===== config.mk =====
export PLATFORM = ihp-sg13g2
export DESIGN_NAME = adc0808_scan_controller
export DESIGN_NICKNAME = d
export VERILOG_FILES = /design/src/rtl/adc_pkg.sv /design/src/rtl/rr_next_channel.sv /design/src/rtl/adc0808_scan_controller.sv
export SDC_FILE = /design/constraint.sdc
export NUM_CORES = 1
export LEC_CHECK = 0
export ABC_AREA = 1
export BUFFER_PORTS_ARGS = -buffer_cell sg13g2_buf_2
export CAP_MARGIN = 20
export CORE_UTILIZATION = 50
export CTS_CLUSTER_DIAMETER = 120
export DETAILED_ROUTE_END_ITERATION = 8
export PLACE_DENSITY = 0.79
export SYNTH_ARGS = -nofsm -noshare
export SYNTH_HDL_FRONTEND = slang
export SYNTH_HIERARCHICAL = 1
export SYNTH_SLANG_ARGS = --single-unit

===== constraint.sdc =====
create_clock -name CLK100MHZ -period 2.45 [get_ports CLK100MHZ]
set_input_delay 0.3675 -clock CLK100MHZ [delete_from_list [all_inputs] [get_ports CLK100MHZ]]
set_output_delay 0.3675 -clock CLK100MHZ [all_outputs]
set_load 0.03 [all_outputs]

===== src/rtl/adc_pkg.sv =====
// adc_pkg: shared definitions for the ADC0808 scan controller.
//   - state_t       : sequencer states
//   - NUM_CH / CH_W : analog channel count and index width
//   - CNT_W         : phase timing counter width
//   - DEF_*         : default phase timings in system-clock cycles
//   - cnt_load()    : counter preset so a phase of N cycles ends on count 0
package adc_pkg;

    localparam int NUM_CH = 8;
    localparam int CH_W   = 3;
    localparam int CNT_W  = 16;

    localparam int unsigned DEF_ADDR_SETUP   = 20;
    localparam int unsigned DEF_ALE_CYCLES   = 50;
    localparam int unsigned DEF_START_CYCLES = 50;
    localparam int unsigned DEF_EOC_FALL_MAX = 1000;
    localparam int unsigned DEF_EOC_TIMEOUT  = 20000;
    localparam int unsigned DEF_OE_SETTLE    = 20;
    localparam int unsigned DEF_GAP_CYCLES   = 100;

    typedef enum logic [3:0] {
        ST_IDLE,
        ST_SELECT,
        ST_SETUP,
        ST_ALE,
        ST_START,
        ST_WAIT_LO,
        ST_WAIT_HI,
        ST_READ,
        ST_GAP
    } state_t;

    function automatic logic [CNT_W-1:0] cnt_load(input int unsigned n);
        return CNT_W'(n - 1);
    endfunction

endpackage


===== src/rtl/rr_next_channel.sv =====
// rr_next_channel: combinational round-robin channel pick.
//   i_ptr   : last channel served
//   i_mask  : enabled channels
//   o_idx   : first enabled channel strictly after i_ptr, wrapping 7->0
//             (i_ptr itself when it is the only enabled channel)
//   o_found : at least one channel is enabled
module rr_next_channel
    import adc_pkg::*;
(
    input  logic [CH_W-1:0]   i_ptr,
    input  logic [NUM_CH-1:0] i_mask,
    output logic [CH_W-1:0]   o_idx,
    output logic              o_found
);

    logic [CH_W-1:0] w_cand;

    // Walk from the farthest candidate (the pointer itself, offset NUM_CH)
    // down to the nearest (offset 1) so the nearest enabled one wins.
    always_comb begin
        o_idx   = i_ptr;
        o_found = 1'b0;
        w_cand  = '0;
        for (int k = NUM_CH; k >= 1; k--) begin
            w_cand = i_ptr + CH_W'(k);
            if (i_mask[w_cand]) begin
                o_idx   = w_cand;
                o_found = 1'b1;
            end
        end
    end

endmodule


===== src/rtl/adc0808_scan_controller.sv =====
// adc0808_scan_controller: round-robin conversion sequencer for an ADC0808.
//   CLK100MHZ    : system clock
//   reset        : asynchronous active-low reset
//   scan_en      : run conversions continuously while high
//   chan_en      : channel enable mask, sampled at each channel pick
//   eoc          : ADC end-of-conversion (asynchronous, synchronized here)
//   data_in      : ADC parallel data
//   ale/start/oe : ADC control pins
//   addr         : ADC channel select
//   sample_data  : last captured result, sample_chan its channel
//   sample_valid : one-cycle pulse per new sample
//   timeout_err  : one-cycle pulse per aborted conversion
//   busy         : high whenever not idle
// All outputs are registered from the next state so pins never glitch on
// state decode and each phase's pins line up with the phase cycles exactly.
module adc0808_scan_controller
    import adc_pkg::*;
#(
    parameter int unsigned ADDR_SETUP   = DEF_ADDR_SETUP,
    parameter int unsigned ALE_CYCLES   = DEF_ALE_CYCLES,
    parameter int unsigned START_CYCLES = DEF_START_CYCLES,
    parameter int unsigned EOC_FALL_MAX = DEF_EOC_FALL_MAX,
    parameter int unsigned EOC_TIMEOUT  = DEF_EOC_TIMEOUT,
    parameter int unsigned OE_SETTLE    = DEF_OE_SETTLE,
    parameter int unsigned GAP_CYCLES   = DEF_GAP_CYCLES
) (
    input  logic              CLK100MHZ,
    input  logic              reset,
    input  logic              scan_en,
    input  logic [NUM_CH-1:0] chan_en,
    input  logic              eoc,
    input  logic [7:0]        data_in,
    output logic              ale,
    output logic              start,
    output logic              oe,
    output logic [CH_W-1:0]   addr,
    output logic [7:0]        sample_data,
    output logic [CH_W-1:0]   sample_chan,
    output logic              sample_valid,
    output logic              timeout_err,
    output logic              busy
);

    state_t           r_state, w_state_nxt;
    logic [CNT_W-1:0] r_cnt, w_cnt_nxt;
    logic [CH_W-1:0]  r_ptr, r_addr, r_sample_chan;
    logic [7:0]       r_sample_data;
    logic             r_eoc_meta, r_eoc_sync;
    logic             r_ale, r_start, r_oe, r_valid, r_timeout, r_busy;
    logic [CH_W-1:0]  w_pick_idx;
    logic             w_pick_found;
    logic             w_cnt_done;
    logic             w_capture;
    logic             w_timeout;

    rr_next_channel u_rr (
        .i_ptr   (r_ptr),
        .i_mask  (chan_en),
        .o_idx   (w_pick_idx),
        .o_found (w_pick_found)
    );

    assign w_cnt_done = (r_cnt == '0);

    always_comb begin
        w_state_nxt = r_state;
        w_cnt_nxt   = w_cnt_done ? r_cnt : r_cnt - 1'b1;
        w_capture   = 1'b0;
        w_timeout   = 1'b0;
        case (r_state)
            ST_IDLE: begin
                if (scan_en && (|chan_en)) w_state_nxt = ST_SELECT;
            end
            ST_SELECT: begin
                if (w_pick_found) begin
                    w_state_nxt = ST_SETUP;
                    w_cnt_nxt   = cnt_load(ADDR_SETUP);
                end else begin
                    w_state_nxt = ST_IDLE;
                end
            end
            ST_SETUP: begin
                if (w_cnt_done) begin
                    w_state_nxt = ST_ALE;
                    w_cnt_nxt   = cnt_load(ALE_CYCLES);
                end
            end
            ST_ALE: begin
                if (w_cnt_done) begin
                    w_state_nxt = ST_START;
                    w_cnt_nxt   = cnt_load(START_CYCLES);
                end
            end
            ST_START: begin
                if (w_cnt_done) begin
                    w_state_nxt = ST_WAIT_LO;
                    w_cnt_nxt   = cnt_load(EOC_FALL_MAX);
                end
            end
            ST_WAIT_LO: begin
                // A conversion fast enough to hide the eoc low pulse still
                // moves on once the fall window expires.
                if (!r_eoc_sync || w_cnt_done) begin
                    w_state_nxt = ST_WAIT_HI;
                    w_cnt_nxt   = cnt_load(EOC_TIMEOUT);
                end
            end
            ST_WAIT_HI: begin
                if (r_eoc_sync) begin
                    w_state_nxt = ST_READ;
                    w_cnt_nxt   = cnt_load(OE_SETTLE);
                end else if (w_cnt_done) begin
                    w_state_nxt = ST_GAP;
                    w_cnt_nxt   = cnt_load(GAP_CYCLES);
                    w_timeout   = 1'b1;
                end
            end
            ST_READ: begin
                if (w_cnt_done) begin
                    w_state_nxt = ST_GAP;
                    w_cnt_nxt   = cnt_load(GAP_CYCLES);
                    w_capture   = 1'b1;
                end
            end
            ST_GAP: begin
                if (w_cnt_done) w_state_nxt = scan_en ? ST_SELECT : ST_IDLE;
            end
            default: w_state_nxt = ST_IDLE;
        endcase
    end

    always_ff @(posedge CLK100MHZ or negedge reset) begin
        if (!reset) begin
            r_state       <= ST_IDLE;
            r_cnt         <= '0;
            r_ptr         <= CH_W'(NUM_CH - 1);
            r_addr        <= '0;
            r_eoc_meta    <= 1'b0;
            r_eoc_sync    <= 1'b0;
            r_ale         <= 1'b0;
            r_start       <= 1'b0;
            r_oe          <= 1'b0;
            r_busy        <= 1'b0;
            r_valid       <= 1'b0;
            r_timeout     <= 1'b0;
            r_sample_data <= '0;
            r_sample_chan <= '0;
        end else begin
            r_state    <= w_state_nxt;
            r_cnt      <= w_cnt_nxt;
            r_eoc_meta <= eoc;
            r_eoc_sync <= r_eoc_meta;
            if (r_state == ST_SELECT && w_pick_found) begin
                r_ptr  <= w_pick_idx;
                r_addr <= w_pick_idx;
            end
            r_ale     <= (w_state_nxt == ST_ALE) || (w_state_nxt == ST_START);
            r_start   <= (w_state_nxt == ST_START);
            r_oe      <= (w_state_nxt == ST_READ);
            r_busy    <= (w_state_nxt != ST_IDLE);
            r_valid   <= w_capture;
            r_timeout <= w_timeout;
            if (w_capture) begin
                r_sample_data <= data_in;
                r_sample_chan <= r_addr;
            end
        end
    end

    assign ale          = r_ale;
    assign start        = r_start;
    assign oe           = r_oe;
    assign addr         = r_addr;
    assign busy         = r_busy;
    assign sample_valid = r_valid;
    assign timeout_err  = r_timeout;
    assign sample_data  = r_sample_data;
    assign sample_chan  = r_sample_chan;

endmodule


===== ihp-sg13g2_excerpts/config.mk =====
# Some lines of ihp-sg13g2/config.mk
# The design's config.mk overrides what is set with ?=.
export DONT_USE_CELLS += \
sg13g2_lgcp_1 \
sg13g2_sighold \
sg13g2_slgcp_1 \
sg13g2_dfrbp_2
export IO_PLACER_V ?= Metal2
export IO_PLACER_H ?= Metal3
export MIN_ROUTING_LAYER    ?= Metal2
export MAX_ROUTING_LAYER    ?= Metal5

===== ihp-sg13g2_excerpts/tech.lef =====
# Some lines of ihp-sg13g2/lef/sg13g2_tech.lef
LAYER Metal2
  TYPE ROUTING ;
  DIRECTION VERTICAL ;
  PITCH 0.48 ;
  WIDTH 0.20 ;
END Metal2
LAYER Metal3
  TYPE ROUTING ;
  DIRECTION HORIZONTAL ;
  PITCH 0.42 ;
  WIDTH 0.20 ;
END Metal3
LAYER Metal4
  TYPE ROUTING ;
  DIRECTION VERTICAL ;
  PITCH 0.48 ;
  WIDTH 0.20 ;
END Metal4
LAYER Metal5
  TYPE ROUTING ;
  DIRECTION HORIZONTAL ;
  PITCH 0.42 ;
  WIDTH 0.20 ;
END Metal5
# Some lines of ihp-sg13g2/lef/sg13g2_stdcell.lef
SITE CoreSite
  CLASS CORE ;
  SIZE 0.48 BY 3.78 ;
END CoreSite

===== ihp-sg13g2_excerpts/setRC.tcl =====
# Some lines of ihp-sg13g2/setRC.tcl
# kohm/um and pF/um, for estimates until the routed wires are extracted.
set_layer_rc -layer Metal2 -resistance 2.53519E-03 -capacitance 1.69121E-04
set_layer_rc -layer Metal3 -resistance 1.54329E-03 -capacitance 1.82832E-04
set_layer_rc -layer Metal4 -resistance 6.31424E-04 -capacitance 1.66454E-04
set_layer_rc -layer Metal5 -resistance 6.84051E-04 -capacitance 8.57431E-05
set_wire_rc -signal -resistance 2.07259E-03 -capacitance 1.73072E-04
set_wire_rc -clock -resistance 2.48603E-03 -capacitance 1.44812E-04

===== ihp-sg13g2_excerpts/cells.lib =====
/* Excerpt of the cell library that the flow read, with its values unchanged. Cells: for some kinds
   of gate, the type with the most instances after synthesis of the first run. It also covers part
   of the worst setup path after synthesis of the first run. Delay tables are given for some arcs of
   that path, cut to the rows and columns near its slews and loads. Where several tables fit an
   arc's edges, the slowest sets its delay; tables that set no delay on this path are left out.
   Other cells, attributes and tables are omitted. */
/* ihp-sg13g2/lib/sg13g2_stdcell_typ_1p20V_25C.lib */
library (sg13g2_stdcell_typ_1p20V_25C) {
  delay_model : table_lookup;
  capacitive_load_unit (1,pf);
  leakage_power_unit : "1pW";
  time_unit : "1ns";
  voltage_unit : "1V";
  input_threshold_pct_fall : 50;
  input_threshold_pct_rise : 50;
  nom_temperature : 25;
  nom_voltage : 1.2;
  output_threshold_pct_fall : 50;
  output_threshold_pct_rise : 50;
  slew_lower_threshold_pct_fall : 20;
  slew_lower_threshold_pct_rise : 20;
  slew_upper_threshold_pct_fall : 80;
  slew_upper_threshold_pct_rise : 80;
  operating_conditions (sg13g2_stdcell_typ_1p20V_25C) {
    process : 1;
    temperature : 25;
    voltage : 1.2;
  }
  lu_table_template (TIMING_DELAY_7x7ds1) {
    variable_1 : input_net_transition;
    variable_2 : total_output_net_capacitance;
  }
  cell (sg13g2_buf_8) {
    area : 23.5872;
    pin (X) {
      direction : "output";
      function : "A";
      max_capacitance : 2.4;
      timing () {
        related_pin : "A";
        timing_sense : positive_unate;
        timing_type : combinational;
        cell_rise (TIMING_DELAY_7x7ds1) {
          index_1 ("0.0186, 0.0966, 0.174");
          index_2 ("0.001, 0.1872, 0.312");
          values ( \
            "0.0558704, 0.128711, 0.172578", \
            "0.0936785, 0.167695, 0.211413", \
            "0.118276, 0.194256, 0.23788" \
          );
        }
      }
    }
    pin (A) {
      direction : "input";
      capacitance : 0.00856578;
      rise_capacitance : 0.00870885;
      fall_capacitance : 0.00842272;
    }
  }
  cell (sg13g2_dfrbpq_1) {
    area : 48.9888;
    cell_leakage_power : 510.516;
    pin (Q) {
      direction : "output";
      function : "IQ";
      max_capacitance : 0.3;
      timing () {
        related_pin : "CLK";
        timing_sense : non_unate;
        timing_type : rising_edge;
        cell_fall (TIMING_DELAY_7x7ds1) {
          index_1 ("0.0186, 0.0966");
          index_2 ("0.001, 0.0234, 0.039");
          values ( \
            "0.154285, 0.209118, 0.243731", \
            "0.191894, 0.246853, 0.281603" \
          );
        }
      }
    }
    pin (CLK) {
      direction : "input";
      capacitance : 0.00276968;
      rise_capacitance : 0.00296935;
      fall_capacitance : 0.00253673;
    }
    pin (D) {
      direction : "input";
      capacitance : 0.00141962;
      rise_capacitance : 0.00140953;
      fall_capacitance : 0.00142972;
    }
    pin (RESET_B) {
      direction : "input";
      capacitance : 0.00508666;
      rise_capacitance : 0.00509659;
      fall_capacitance : 0.00507838;
    }
    ff (IQ,IQN) {
      clear : "RESET_B'";
      clocked_on : "CLK";
      next_state : "D";
    }
  }
  cell (sg13g2_inv_1) {
    area : 5.4432;
    cell_leakage_power : 63.0032;
    pin (Y) {
      direction : "output";
      function : "!(A)";
      max_capacitance : 0.3;
    }
    pin (A) {
      direction : "input";
      capacitance : 0.00286745;
      rise_capacitance : 0.0029192;
      fall_capacitance : 0.00281571;
    }
  }
  cell (sg13g2_mux2_1) {
    area : 18.144;
    pin (X) {
      direction : "output";
      function : "(!S*A0)+(S*A1)";
      max_capacitance : 0.3;
      timing () {
        related_pin : "S";
        timing_sense : negative_unate;
        timing_type : combinational;
        when : "(A0 * !A1)";
        cell_fall (TIMING_DELAY_7x7ds1) {
          index_1 ("0.0186, 0.0966");
          index_2 ("0.001, 0.0234, 0.039");
          values ( \
            "0.138607, 0.204684, 0.240811", \
            "0.171992, 0.237997, 0.274246" \
          );
        }
      }
    }
    pin (A0) {
      direction : "input";
      capacitance : 0.00278055;
      rise_capacitance : 0.00282301;
      fall_capacitance : 0.00273808;
    }
    pin (A1) {
      direction : "input";
      capacitance : 0.00288461;
      rise_capacitance : 0.0029269;
      fall_capacitance : 0.00284232;
    }
    pin (S) {
      direction : "input";
      capacitance : 0.00505031;
      rise_capacitance : 0.00509659;
      fall_capacitance : 0.00500403;
    }
  }
  cell (sg13g2_nand2_1) {
    area : 7.2576;
    cell_leakage_power : 81.2456;
    pin (Y) {
      direction : "output";
      function : "!(A*B)";
      max_capacitance : 0.3;
    }
    pin (A) {
      direction : "input";
      capacitance : 0.00288593;
      rise_capacitance : 0.00292764;
      fall_capacitance : 0.00284422;
    }
    pin (B) {
      direction : "input";
      capacitance : 0.00297812;
      rise_capacitance : 0.00309603;
      fall_capacitance : 0.0028602;
    }
  }
  cell (sg13g2_nand2_2) {
    area : 10.8864;
    pin (Y) {
      direction : "output";
      function : "!(A*B)";
      max_capacitance : 0.6;
      timing () {
        related_pin : "A";
        timing_sense : negative_unate;
        timing_type : combinational;
        cell_fall (TIMING_DELAY_7x7ds1) {
          index_1 ("0.0186, 0.0966, 0.174, 0.3294");
          index_2 ("0.001, 0.0468, 0.078");
          values ( \
            "0.027759, 0.128487, 0.194985", \
            "0.0486642, 0.169885, 0.237191", \
            "0.0604594, 0.205843, 0.277278", \
            "0.0763355, 0.262417, 0.345925" \
          );
        }
      }
    }
    pin (A) {
      direction : "input";
      capacitance : 0.00559162;
      rise_capacitance : 0.00568422;
      fall_capacitance : 0.00549903;
    }
    pin (B) {
      direction : "input";
      capacitance : 0.00571313;
      rise_capacitance : 0.00595231;
      fall_capacitance : 0.00547395;
    }
  }
  cell (sg13g2_nand3_1) {
    area : 9.072;
    pin (Y) {
      direction : "output";
      function : "!(A*B*C)";
      max_capacitance : 0.3;
      timing () {
        related_pin : "A";
        timing_sense : negative_unate;
        timing_type : combinational;
        cell_fall (TIMING_DELAY_7x7ds1) {
          index_1 ("0.0186, 0.0966, 0.174, 0.3294");
          index_2 ("0.001, 0.0234, 0.039");
          values ( \
            "0.0439296, 0.180243, 0.273306", \
            "0.0694206, 0.217081, 0.310674", \
            "0.0856332, 0.252329, 0.347774", \
            "0.108146, 0.311207, 0.416124" \
          );
        }
      }
    }
    pin (A) {
      direction : "input";
      capacitance : 0.00287977;
      rise_capacitance : 0.00291574;
      fall_capacitance : 0.0028438;
    }
    pin (B) {
      direction : "input";
      capacitance : 0.00300949;
      rise_capacitance : 0.00311491;
      fall_capacitance : 0.00290407;
    }
    pin (C) {
      direction : "input";
      capacitance : 0.00297917;
      rise_capacitance : 0.00310025;
      fall_capacitance : 0.00285809;
    }
  }
  cell (sg13g2_nor2_2) {
    area : 10.8864;
    pin (Y) {
      direction : "output";
      function : "!(A+B)";
      max_capacitance : 0.3;
      timing () {
        related_pin : "A";
        timing_sense : negative_unate;
        timing_type : combinational;
        cell_rise (TIMING_DELAY_7x7ds1) {
          index_1 ("0.0186, 0.0966");
          index_2 ("0.001, 0.0234");
          values ( \
            "0.0393946, 0.106203", \
            "0.0627281, 0.136898" \
          );
        }
      }
    }
    pin (A) {
      direction : "input";
      capacitance : 0.00580332;
      rise_capacitance : 0.0057576;
      fall_capacitance : 0.00584904;
    }
    pin (B) {
      direction : "input";
      capacitance : 0.00560432;
      rise_capacitance : 0.00575112;
      fall_capacitance : 0.00545751;
    }
  }
}

* After elaboration in Yosys (flattened, before gate mapping)
Index checks and enable logic that the tools add are counted.
W data, S select, Z words.
** Storage, ports and cells
- Output and inout bits :: 20
- Register bits after elaboration :: 45
- Logic and storage cells :: 105
** Operators by class
- Reduce and logical (&&, ||, !) cells :: 10
- Muxes and demuxes :: 54
- $add $sub $neg :: 8
- Order comparisons :: 8
- Equal/unequal tests :: 11
** Operators by type and width (count)
- $mux W16 :: 7
- $pmux W16 S6 :: 1
- $pmux W4 S9 :: 1
- $lt A3 B4 Y1 const B :: 8
- $mux W4 :: 8
- $bmux W1 S3 :: 8
- $eq A4 B3 Y1 const B :: 6
- $mux W1 :: 21
- $mux W3 :: 7
- $logic_not A16 Y1 :: 1
- $sub A16 B1 Y16 const B :: 1
- $add A3 B3 Y3 const B :: 4
- $eq A4 B2 Y1 const B :: 3
- $reduce_or A8 Y1 :: 1
- $add A3 B2 Y3 const B :: 2
- $eq A4 B1 Y1 const B :: 1
- $eq A4 B4 Y1 const B :: 1
- $logic_not A4 Y1 :: 1
- $reduce_bool A4 Y1 :: 1
- $add A3 B1 Y3 const B :: 1
- $logic_and A1 B1 Y1 :: 2
- $logic_or A1 B1 Y1 :: 2
- $mux W2 :: 1
- $reduce_or A2 Y1 :: 1
- $logic_not A1 Y1 :: 1

* Depth between registers and ports, before layout
Gate-level depths: netlist of the first run.
- Depth after elaboration :: 14
- Mapped depth :: 20
- Depth with buffers taken out :: 19

* Hierarchy
Netlist of the first run, hierarchy kept.
** Modules (own cells, without submodules)
- adc0808_scan_controller :: times used 1, cells each 237, seq. area each 2204.5 sq um, area an instance 3926.2 sq um
- rr_next_channel :: times used 1, cells each 136, seq. area each 0.0 sq um, area an instance 1164.8 sq um

* Worst setup path before layout of the first run
No wires, ideal clock.
- Path kind :: register to register
- From :: register r_cnt[0]
- To :: register r_sample_data[5] (netlist: sample_data[5])
- Period minus slack after synthesis :: 1.771 ns
- Path buffers :: 2
- Setup slack :: 0.679 ns
- Cell stages (with the launch flop) :: 13
- Data arrival time :: 1.648 ns
- Required time :: 2.328 ns
- Cell sequence :: dfrbpq_1 nor2_2 nand4_1 nor3_2 nand3_1 nor3_2 nand3_1 nor3_2 nand2_2 nor2b_1 buf_8 buf_8 mux2_1
** Between the ends
- Word-level cells in the longest chain between the ends :: 3
** Ends and longest elaborated chain
- start, declared :: RTL line adc0808_scan_controller.sv:45 : logic [CNT_W-1:0] r_cnt, w_cnt_nxt;
- start signal, assigned :: RTL line adc0808_scan_controller.sv:150 : r_cnt <= w_cnt_nxt;
- $logic_not A16 Y1 :: RTL line adc0808_scan_controller.sv:63 : assign w_cnt_done = (r_cnt == '0);
- $mux W1 :: RTL line adc0808_scan_controller.sv:119 : if (w_cnt_done) begin
- $mux W1 :: RTL line adc0808_scan_controller.sv:70 : case (r_state)
- named net w_capture :: RTL line adc0808_scan_controller.sv:53 : logic w_capture;
- end signal, assigned :: RTL line adc0808_scan_controller.sv:164 : r_sample_data <= data_in;
- end, declared :: RTL line adc0808_scan_controller.sv:47 : logic [7:0] r_sample_data;
The timed path passes the listed nets, and every way through them passes these cells.
A chain may end at the register's enable or synchronous reset.

* Final worst setup path of the first run
- From :: register r_cnt[0]
- To :: register r_cnt[10]
** Between the ends
- Word-level cells in the longest chain between the ends :: 5
- Elaborated cells on any way between the ends :: 11
- Those cells by class :: add/sub: 1; mux: 8; reduce/logical: 2
** Ends and longest elaborated chain
- $sub A16 B1 Y16 or $logic_not A16 Y1 (tied branches) :: RTL line adc0808_scan_controller.sv:67, adc0808_scan_controller.sv:63
- $mux W16 :: RTL line adc0808_scan_controller.sv:67 : w_cnt_nxt = w_cnt_done ? r_cnt : r_cnt - 1'b1;
- $mux W16 :: RTL line adc0808_scan_controller.sv:112, adc0808_scan_controller.sv:119
- $mux W16 :: RTL line adc0808_scan_controller.sv:109 : if (r_eoc_sync) begin
- $pmux W16 S6 * :: RTL line adc0808_scan_controller.sv:70
- named net w_cnt_nxt[10] :: RTL line adc0808_scan_controller.sv:45
The timed path passes the listed nets; every way through them passes the cells marked *.

* Cells and area after synthesis of the first run, for the excerpt's cell types
** Cells by type
- nand2_1 :: count 76, total area 551.6 sq um
- inv_1 :: count 58, total area 315.7 sq um
- dfrbpq_1 :: count 45, total area 2204.5 sq um
- nand3_1 :: count 25, total area 226.8 sq um
- nand2_2 :: count 13, total area 141.5 sq um
- mux2_1 :: count 8, total area 145.2 sq um
- nor2_2 :: count 6, total area 65.3 sq um
- buf_8 :: count 4, total area 94.3 sq um
- other types (20) :: count 138, total area 1346.1 sq um
- total :: count 373, total area 5091.1 sq um

* Slew, load and delay along the worst setup path after synthesis of the first run
No wires, ideal clock.
** Launch
- Path kind :: register to register
- Clock arrival at the launching flip-flop :: 0.0000 ns
** Arcs
- dfrbpq_1 :: timing arc CLK to Q, edges rise to fall, input slew 0.0000 ns, load capacitance 0.0174 pF, arc delay 0.1854 ns, output arrival 0.1854 ns
- nor2_2 :: timing arc A to Y, edges fall to rise, input slew 0.0614 ns, load capacitance 0.0110 pF, arc delay 0.0838 ns, output arrival 0.2692 ns
- nand4_1 :: timing arc A to Y, edges rise to fall, input slew 0.0677 ns, load capacitance 0.0111 pF, arc delay 0.1563 ns, output arrival 0.4255 ns
- nor3_2 :: timing arc C to Y, edges fall to rise, input slew 0.1601 ns, load capacitance 0.0138 pF, arc delay 0.1448 ns, output arrival 0.5703 ns
- nand3_1 :: timing arc A to Y, edges rise to fall, input slew 0.1395 ns, load capacitance 0.0113 pF, arc delay 0.1511 ns, output arrival 0.7213 ns
- nor3_2 :: timing arc C to Y, edges fall to rise, input slew 0.1312 ns, load capacitance 0.0059 pF, arc delay 0.0996 ns, output arrival 0.8209 ns
- nand3_1 :: timing arc A to Y, edges rise to fall, input slew 0.0902 ns, load capacitance 0.0114 pF, arc delay 0.1353 ns, output arrival 0.9562 ns
- nor3_2 :: timing arc C to Y, edges fall to rise, input slew 0.1241 ns, load capacitance 0.0116 pF, arc delay 0.1254 ns, output arrival 1.0815 ns
- nand2_2 :: timing arc A to Y, edges rise to fall, input slew 0.1219 ns, load capacitance 0.0260 pF, arc delay 0.1230 ns, output arrival 1.2046 ns
- nor2b_1 :: timing arc A to Y, edges fall to rise, input slew 0.1016 ns, load capacitance 0.0087 pF, arc delay 0.1095 ns, output arrival 1.3140 ns
- buf_8 :: timing arc A to X, edges rise to rise, input slew 0.1020 ns, load capacitance 0.0399 pF, arc delay 0.1109 ns, output arrival 1.4249 ns
- buf_8 :: timing arc A to X, edges rise to rise, input slew 0.0366 ns, load capacitance 0.0350 pF, arc delay 0.0780 ns, output arrival 1.5029 ns
- mux2_1 :: timing arc S to X, edges rise to fall, input slew 0.0315 ns, load capacitance 0.0014 pF, arc delay 0.1454 ns, output arrival 1.6483 ns
** End of the path
- Data arrival time :: 1.6483 ns
- Required time :: 2.3276 ns
- Setup slack :: 0.6793 ns

==> reports/results.tsv, run 1 <==
metric	value	unit
routed vias	2518	
Worst setup endpoint	r_cnt[10]	
R2R Path Start	r_cnt[0]	
Cell Pwr Density	229	nW/µm²
Peak VDD IR	3.91	mV
die height	136	µm
n_diodes	0	
Least-Margin Pin Slew	0.323	ns
Synth Register Bits	45	
Cell variety after synth	28	
CP top delay family	simple AND/OR/NAND/NOR gates	
Ports	40	
synthesized area per cell	13.6	µm²
placer congestion estimate	0.517	
largest net degree at the start of global routing	9	
Clock Tree Buf Depth	2	
Worst Skew	0.00542	ns
dpl hpwl	7440	µm
Mapped Cells	373	
CTS tree	built	
Pwr Total	1.28	mW
CP Launch Type	flop	
Chip Width	136	µm
slowest stage delay, CP	0.32	ns
vias in the first global route	2568	
HP Class	flop to flop	
most frequent cells in the layout	nand2_1 (76), inv_1 (60), dfrbpq_1 (45)	
critical path endpoint category	flop	
CP bufs+invs	0	
Max-Cap Viols	0	
worst-path cell chain	nor2_2 > nand4_1 > nor3_2 > nand4_1 > nor3_2 > nand3_1 > nor3_2 > a21oi_1 > a21oi_1 > and2_1 > a21oi_1	
RSZ-0062 raised after global routing	false	
Tcrit/Tclk final	89.3	%
total track usage	7.00	%
Mapped Area	5090	µm²
Worst setup startpoint	r_cnt[0]	
# H-tree levels	3	
commonest non-fill, non-tap cell in the layout	nand2_1	
antenna violations before repair	0	
Final Max Slew Viols	0	
Levels on crit path	11	
TritonCTS sink count	45	
layout overhead on the synthesized area	10.2	%
Initial Util	51.6	%
clk root buf	buf_4	
crit path DAT	2.29	ns
status	complete, no violations	
Seq/Total Area, Yosys	43.3	%
tapcells inserted	0	
row count	26	
clock transition at the registers of the reported paths	0.05	ns
gr ovfl total	0	
drt wl/cell	20.5	µm
ratio of cells with drive above 1 in the final layout	17.7	%
Reg2Reg Capture Point	r_cnt[10]	
drt first pass iters	4	
Via density	5.79	
IO buf count	39	
Setup TNS	0	ns
DR iter-0 viols	174	
max-fanout violation count	0	
DRC	0	
Syn. warnings	4	
fmax	457	MHz
first-pass GRT wire length	14900	µm
Net Count, Synth	393	
Slowest-stage cell, CP	nor3_2	
worst path required time	2.55	ns
top_reg_cell synth	dfrbpq_1	
final number of hold-violating endpoints	0	
min Tclk post-route	2.19	ns
critical-path maximum fanout	8	
CTS Hold Buffers Added	0	
total CTS buffers	9	
CP Class	flop to flop	
worst reg2reg path depth	11	
Total Wirelength	8930	µm
worst skew pair latency	0.22	ns
Nets	454	
die area	18500	µm²
final setup vio count	0	
Max-slew headroom	87.1	%
R2R setup slack	0.26	ns
core area	9860	µm²
Static Leak	288	nW
antenna-violating nets left	0	
-- cell type report --
| cell class | instances | area, µm² |
|---|---|---|
| Fill cell | 575 | 4250 |
| Multi-Input combinational cell | 264 | 2460 |
| Sequential cell | 45 | 2200 |
| Timing Repair Buffer | 55 | 472 |
| Inverter | 59 | 325 |
| Clock buffer | 9 | 131 |
| Clock inverter | 3 | 16.3 |
-- worst register-to-register path, delay by kind of cell (launching register included) --
family           cells  stage delay (ns)
flip-flops           1             0.22
AND/OR/NAND/NOR      8             1.51
AO/OA/AOI/OAI        3             0.35
-- kinds of logic after synthesis --
logic type	after synthesis	synth area share, %
xor gates and xnor gates	12	3.42
DFF	45	43.3
and+or+nand+nor	197	33.3
AOI/OAI and AO/OA	47	8.80
buffers and inverters	64	8.34
muxes	8	2.85
-- Yosys cell counts (5+ instances only) --
cell type / instances / area share, %
nor2_2: 6 / 1.3
nand2b_1: 5 / 0.89
inv_1: 58 / 6.2
o21ai_1: 18 / 3.2
and3_1: 6 / 1.5
nor2b_1: 5 / 0.89
xor2_1: 5 / 1.4
mux2_1: 8 / 2.9
nor3_2: 6 / 1.9
dfrbpq_1: 45 / 43
a21oi_1: 22 / 3.9
nor2_1: 40 / 5.7
nand3_1: 25 / 4.5
xnor2_1: 7 / 2.0
nand2_1: 76 / 11
nand2_2: 13 / 2.8
-- how the worst min path moves through the flow --
stage	startpoint	endpoint	slack (ns)	cells after the start
6_report	r_eoc_meta	r_eoc_sync	0.20	0
5_1_grt	eoc	r_eoc_meta	0.20	1
4_1_cts	r_eoc_meta	r_eoc_sync	0.20	0
3_5_place_dp	r_eoc_meta	r_eoc_sync	0.18	0
3_3_place_gp	r_eoc_meta	r_eoc_sync	0.18	0
2_1_floorplan	r_eoc_meta	r_eoc_sync	0.18	0
-- registers in the layout (all words and copies together), names as in the netlist --
| name | cells |
|---|---|
| sample_chan | 3 |
| sample_data | 8 |
| r_eoc_sync | 1 |
| addr | 3 |
| ale | 1 |
| sample_valid | 1 |
| start | 1 |
| oe | 1 |
| r_state | 4 |
| r_cnt | 16 |
| r_ptr | 3 |
| timeout_err | 1 |
| busy | 1 |
| r_eoc_meta | 1 |
-- layer usage --
layer	share of wire [%]	vias to the layer above	wire length (µm)	global-route usage, %
Metal1	-	1352	-	-
Metal2	53	1110	4710	18.0
Metal3	44	56	3950	10.7
Metal4	3.1	0	275	0.102
Metal5	0	-	0	0
-- per-stage QoR --
| step | std cells | hold slack, ns | setup slack, ns | utilization, % | cell area, µm² |
|---|---|---|---|---|---|
| 2_1_floorplan | 373 | 0.184 | 0.679 | - | 5090 |
| 3_5_place_dp | 423 | 0.184 | 0.275 | 55.4 | 5460 |
| 5_1_grt | 435 | 0.201 | 0.0140 | 56.9 | 5610 |
| 3_3_place_gp | 423 | 0.184 | 0.318 | 55.4 | 5460 |
| 6_report | 435 | 0.196 | 0.262 | 56.9 | 5610 |
| 4_1_cts | 435 | 0.196 | 0.271 | 56.9 | 5610 |
-- repair_timing --
action | in CTS | in global routing
setup endpoints to repair | 0 | 2
gates resized for setup | 0 | 1
setup buffers | 0 | 0
-- where the power goes --
| part | internal, mW | total (mW) | switching, mW |
|---|---|---|---|
| logic | 0.0206 | 0.0538 | 0.0331 |
| clock network | 0.138 | 0.289 | 0.151 |
| registers | 0.940 | 0.940 | 0.000533 |
| total | 1.10 | 1.28 | 0.184 |
(Power assumes the default switching activity.)
==> run 2: changes to the inputs <==
Settings changed: CORE_MARGIN from default to 25, PLACE_DENSITY 0.79 to 0.73.
==> run 2 against run 1 <==
Clock power hardly changed; sequential cell count stayed put; first-iteration DRC count up 1.7%; setup slack better by 0.037 ns; sequential power about the same.
==> reports/results.tsv, run 2 (synthesized netlist as in run 1, its figures left out) <==
metric	value	unit	change
status	complete, no violations		unchanged
min Tclk post-route	2.15	ns	was 2.19 ns
most frequent cells in the layout	nand2_1 (76), inv_1 (59), dfrbpq_1 (45)		was nand2_1 (76), inv_1 (60), dfrbpq_1 (45)
dpl hpwl	7220	µm	was 7440 µm
DRC	0		unchanged
max-fanout violation count	0		unchanged
first-pass GRT wire length	14300	µm	was 14900 µm
commonest non-fill, non-tap cell in the layout	nand2_1		unchanged
layout overhead on the synthesized area	11.2	%	was 10.2%
antenna violations before repair	0		unchanged
tapcells inserted	0		unchanged
n_diodes	0		unchanged
multi-input logic area	2460	µm²	unchanged
crit path DAT	2.25	ns	was 2.29 ns
Worst Skew	0.00313	ns	was 0.00542 ns
Max-slew headroom	86.8	%	was 87.1%
Least-Margin Pin Slew	0.331	ns	was 0.323 ns
final number of hold-violating endpoints	0		unchanged
routed vias	2516		was 2518
total CTS buffers	9		unchanged
IO buf count	39		unchanged
TritonCTS sink count	45		unchanged
# H-tree levels	3		unchanged
antenna-violating nets left	0		unchanged
drt first pass iters	4		unchanged
row count	26		unchanged
Via density	5.76		was 5.79
Clock Tree Buf Depth	2		unchanged
vias in the first global route	2551		was 2568
Cell Pwr Density	227	nW/µm²	was 229 nW/µm²
drt wl/cell	20.1	µm	was 20.5 µm
final setup vio count	0		unchanged
Setup TNS	0	ns	unchanged
final cell count without fillers	437		was 435
die height	151	µm	was 136 µm
fill count	553		was 575
largest net degree at the start of global routing	9		unchanged
post-placement setup slack	0.260	ns	was 0.275 ns
clock transition at the registers of the reported paths	0.04	ns	was 0.05 ns
Total Wirelength	8770	µm	was 8930 µm
Ports	40		unchanged
DR iter-0 viols	177		was 174
CP Class	flop to flop		unchanged
die area	22800	µm²	was 18500 µm²
total track usage	5.49	%	was 7.00%
Nets	456		was 454
placer congestion estimate	0.528		was 0.517
Reg with most FFs	r_cnt		unchanged
FF/Latch Area	2200	µm²	unchanged
Largest register FFs	16		unchanged
worst hold slack	0.202	ns	was 0.196 ns
clk root buf	buf_4		unchanged
critical path endpoint category	flop		unchanged
placed insts	422		was 423
fin worst setup slack	0.299	ns	was 0.262 ns
RSZ-0062 raised after global routing	false		unchanged
CTS Hold Buffers Added	0		unchanged
Tcrit/Tclk final	87.8	%	was 89.3%
worst skew pair latency	0.22	ns	about the same
Pwr Total	1.28	mW	about the same
critical-path maximum fanout	8		unchanged
Initial Util	51.6	%	unchanged
R2R setup slack	0.30	ns	was 0.26 ns
Static Leak	289	nW	was 288 nW
Max-Cap Viols	0		unchanged
fmax	465	MHz	was 457 MHz
CTS tree	built		unchanged
ratio of cells with drive above 1 in the final layout	18.5	%	was 17.7%
Peak VDD IR	4.82	mV	was 3.91 mV
worst path required time	2.55	ns	about the same
gr ovfl total	0		unchanged
Chip Width	151	µm	was 136 µm
core area	9860	µm²	unchanged
Final Max Slew Viols	0		unchanged
CP Launch Type	flop		unchanged
HP Class	flop to flop		unchanged
==> run 2: routing by layer <==
layer   track usage [%]  wire length [µm]  vias up
Metal3             9.18              4130       61
Metal5                0                 0        -
Metal1                -                 -     1355
Metal4                0               374        0
Metal2             13.2              4270     1100
==> run 2: power by group <==
group / internal, mW / total [mW] / switching [mW]
logic: 0.0206 / 0.0534 / 0.0328
clock network: 0.139 / 0.291 / 0.152
registers: 0.940 / 0.940 / 0.000431
==> run 2: cell type report <==
| type | count | share of cell area, % |
|---|---|---|
| multi-input cells | 264 | 43.5 |
| flip-flops and latches | 45 | 38.9 |
| repair buffers | 57 | 9.20 |
| inverters | 59 | 5.77 |
| clock buffers | 9 | 2.31 |
| clock inverters | 3 | 0.288 |
==> run 2: path summary, 6_finish.rpt <==
check,from,endpoint,depth (start not counted)
setup / recovery,r_cnt[0],sample_chan[0],13
hold / removal,r_eoc_meta,r_eoc_sync,0
setup reg to reg,r_cnt[0],sample_chan[0],13
hold reg to reg,r_eoc_meta,r_eoc_sync,0
max in group asynchronous,reset,addr[1],4
min in group asynchronous,reset,r_cnt[9],1
==> run 2: timing repair <==
item	CTS	global route
setup endpoints to repair	0	3
setup buffers	0	3
gates resized for setup	0	2
==> run 2: worst max-delay path, stage by stage, from the launching register on <==
cell and delay (ns):
dfrbpq_1 0.21, nor2_2 0.09, nand4_1 0.19, nor3_2 0.18, nand3_1 0.19, nor3_2 0.12
nand3_1 0.16, nor3_2 0.15, nand2_2 0.07, nor2b_1 0.27, buf_8 0.17, buf_2 0.10
nor2_1 0.04, a21oi_1 0.06
==> run 2: metrics by stage <==
stage / area, µm² / util (%)
after floorplan: 5090 / -
after global placement: 5470 / 55.5
after detailed placement: 5470 / 55.5
after CTS: 5620 / 57.0
after global routing: 5660 / 57.4
final: 5660 / 57.4
==> run 3: changes to the inputs <==
Settings changed: RECOVER_POWER from default to 25.
==> run 3 against run 2 <==
Register-to-register slack hardly changed; count of clock-buffer cells in the layout unchanged; fmax hardly changed; via count rose by 0.32%; non-clock buffer count unchanged; utilization barely moved; cell area barely moved; critical path depth unchanged; clock skew down 0.00058 ns; critical endpoint unchanged; largest power group unchanged.
==> reports/results.tsv, run 3 (synthesized netlist as in run 1, its figures left out) <==
metric	value	unit	change
status	complete, no violations		unchanged
Total Wirelength	8780	µm	was 8770 µm
DR iter-0 viols	164		was 177
row count	26		unchanged
clock transition at the registers of the reported paths	0.04	ns	about the same
final number of hold-violating endpoints	0		unchanged
CP Class	flop to flop		unchanged
Comb power frac	4.1	%	was 4.2%
Switching Share	14.6	%	was 14.4%
Static Leak	289	nW	about the same
Reg2Reg Capture Point	sample_chan[0]		unchanged
placed insts	422		unchanged
Finished Cell Area	5660	µm²	about the same
total track usage	5.49	%	unchanged
Peak VDD IR	4.82	mV	about the same
hold path start	r_eoc_meta		unchanged
total CTS buffers	9		unchanged
Largest register FFs	16		unchanged
layout overhead on the synthesized area	11.1	%	was 11.2%
Metal3 wire len	4110	µm	was 4130 µm
Ports	40		unchanged
antenna violations before repair	0		unchanged
Pwr Total	1.29	mW	was 1.28 mW
most frequent cells in the layout	nand2_1 (76), inv_1 (59), dfrbpq_1 (45)		unchanged
max-fanout violation count	0		unchanged
crit path DAT	2.25	ns	about the same
multi-input logic area	2460	µm²	unchanged
die area	22800	µm²	unchanged
routed wl Metal4	338	µm	was 374 µm
RSZ-0062 raised after global routing	false		unchanged
CP Launch Type	flop		unchanged
Sw Pwr	0.187	mW	was 0.186 mW
routed vias	2524		was 2516
placer congestion estimate	0.528		unchanged
Via density	5.78		was 5.76
critical path endpoint category	flop		unchanged
Post-DP Area	5470	µm²	unchanged
Max-Cap Viols	0		unchanged
n_diodes	0		unchanged
drt wl/cell	20.1	µm	about the same
Nets	456		unchanged
critical-path maximum fanout	8		unchanged
Chip Width	151	µm	unchanged
register share of total power	73.1	%	was 73.2%
Final Max Slew Viols	0		unchanged
Setup TNS	0	ns	unchanged
fmax	465	MHz	about the same
first-pass GRT wire length	14300	µm	unchanged
Max-slew headroom	86.8	%	about the same
dpl hpwl	7220	µm	unchanged
gr ovfl total	0		unchanged
antenna-violating nets left	0		unchanged
Worst Skew	0.00255	ns	was 0.00313 ns
tapcells inserted	0		unchanged
post-placement setup slack	0.260	ns	unchanged
HP Class	flop to flop		unchanged
fin worst setup slack	0.299	ns	about the same
worst path required time	2.55	ns	about the same
min Tclk post-route	2.15	ns	about the same
final cell count without fillers	437		unchanged
DRC	0		unchanged
worst reg2reg path depth	13		unchanged
Cell Pwr Density	227	nW/µm²	about the same
Clock Tree Buf Depth	2		unchanged
ratio of cells with drive above 1 in the final layout	18.1	%	was 18.5%
FF/Latch Area	2200	µm²	unchanged
core area	9860	µm²	unchanged
IO buf count	39		unchanged
fill count	555		was 553
Internal	1.10	mW	about the same
drt first pass iters	4		unchanged
R2R setup slack	0.30	ns	about the same
commonest non-fill, non-tap cell in the layout	nand2_1		unchanged
CTS tree	built		unchanged
Least-Margin Pin Slew	0.332	ns	was 0.331 ns
worst skew pair latency	0.23	ns	was 0.22 ns
WL Metal2	4330	µm	was 4270 µm
clock share of power	22.8	%	was 22.7%
CTS Hold Buffers Added	0		unchanged
Tcrit/Tclk final	87.8	%	about the same
final core utilization	57.4	%	about the same
vias in the first global route	2551		unchanged
Initial Util	51.6	%	unchanged
clk root buf	buf_4		unchanged
hold depth	0		unchanged
largest net degree at the start of global routing	9		unchanged
final setup vio count	0		unchanged
R2R Path Start	r_cnt[0]		unchanged
TritonCTS sink count	45		unchanged
die height	151	µm	unchanged
# H-tree levels	3		unchanged
Reg with most FFs	r_cnt		unchanged
worst hold slack	0.202	ns	about the same
hold endpoint	r_eoc_sync		unchanged
## run 3: layer usage
| layer | GRT usage [%] | part of all wire [%] |
|---|---|---|
| Metal2 | 13.2 | 49 |
| Metal3 | 9.18 | 47 |
| Metal4 | 0 | 3.8 |
| Metal5 | 0 | 0 |
## run 3: cell type report
| cell class | count | area share, % |
|---|---|---|
| multi-input combinational | 264 | 43.5 |
| clock inverter | 3 | 0.289 |
| sequential | 45 | 39.0 |
| timing repair buffer | 57 | 9.14 |
| inverter | 59 | 5.77 |
| clock buffer | 9 | 2.31 |
## run 3: worst max-delay path, stage by stage (launching register included)
cell and delay [ns]:
dfrbpq_1 0.21, nor2_2 0.09, nand4_1 0.19, nor3_2 0.18, nand3_1 0.19, nor3_2 0.12, nand3_1 0.16, nor3_2 0.15
nand2_2 0.07, nor2b_1 0.27, buf_8 0.17, buf_2 0.10, nor2_1 0.04, a21oi_1 0.06
## run 3: power by group through the flow
stage | sequential [mW] | combinational, mW | clock (mW)
after floorplan | 0.952 | 0.0251 | 0
after global placement | 0.951 | 0.0525 | 0
after detailed placement | 0.951 | 0.0536 | 0
after CTS | 0.940 | 0.0537 | 0.301
after global routing | 0.938 | 0.0602 | 0.332
final | 0.940 | 0.0530 | 0.293
## run 3: what timing repair did
action | 4_1_cts | 5_1_grt
setup buffers | 0 | 3
endpoints found under the hold margin | 0 | 0
gates resized for setup | 0 | 2
setup endpoints to repair | 0 | 3
## run 3: worst max path at each step
stage	cells past startpoint	end	from
2_1_floorplan	12	sample_data[5]	r_cnt[0]
3_3_place_gp	19	ale	r_ptr[0]
3_5_place_dp	19	ale	r_ptr[0]
4_1_cts	19	ale	r_ptr[0]
5_1_grt	14	ale	r_cnt[0]
6_report	13	sample_chan[0]	r_cnt[0]
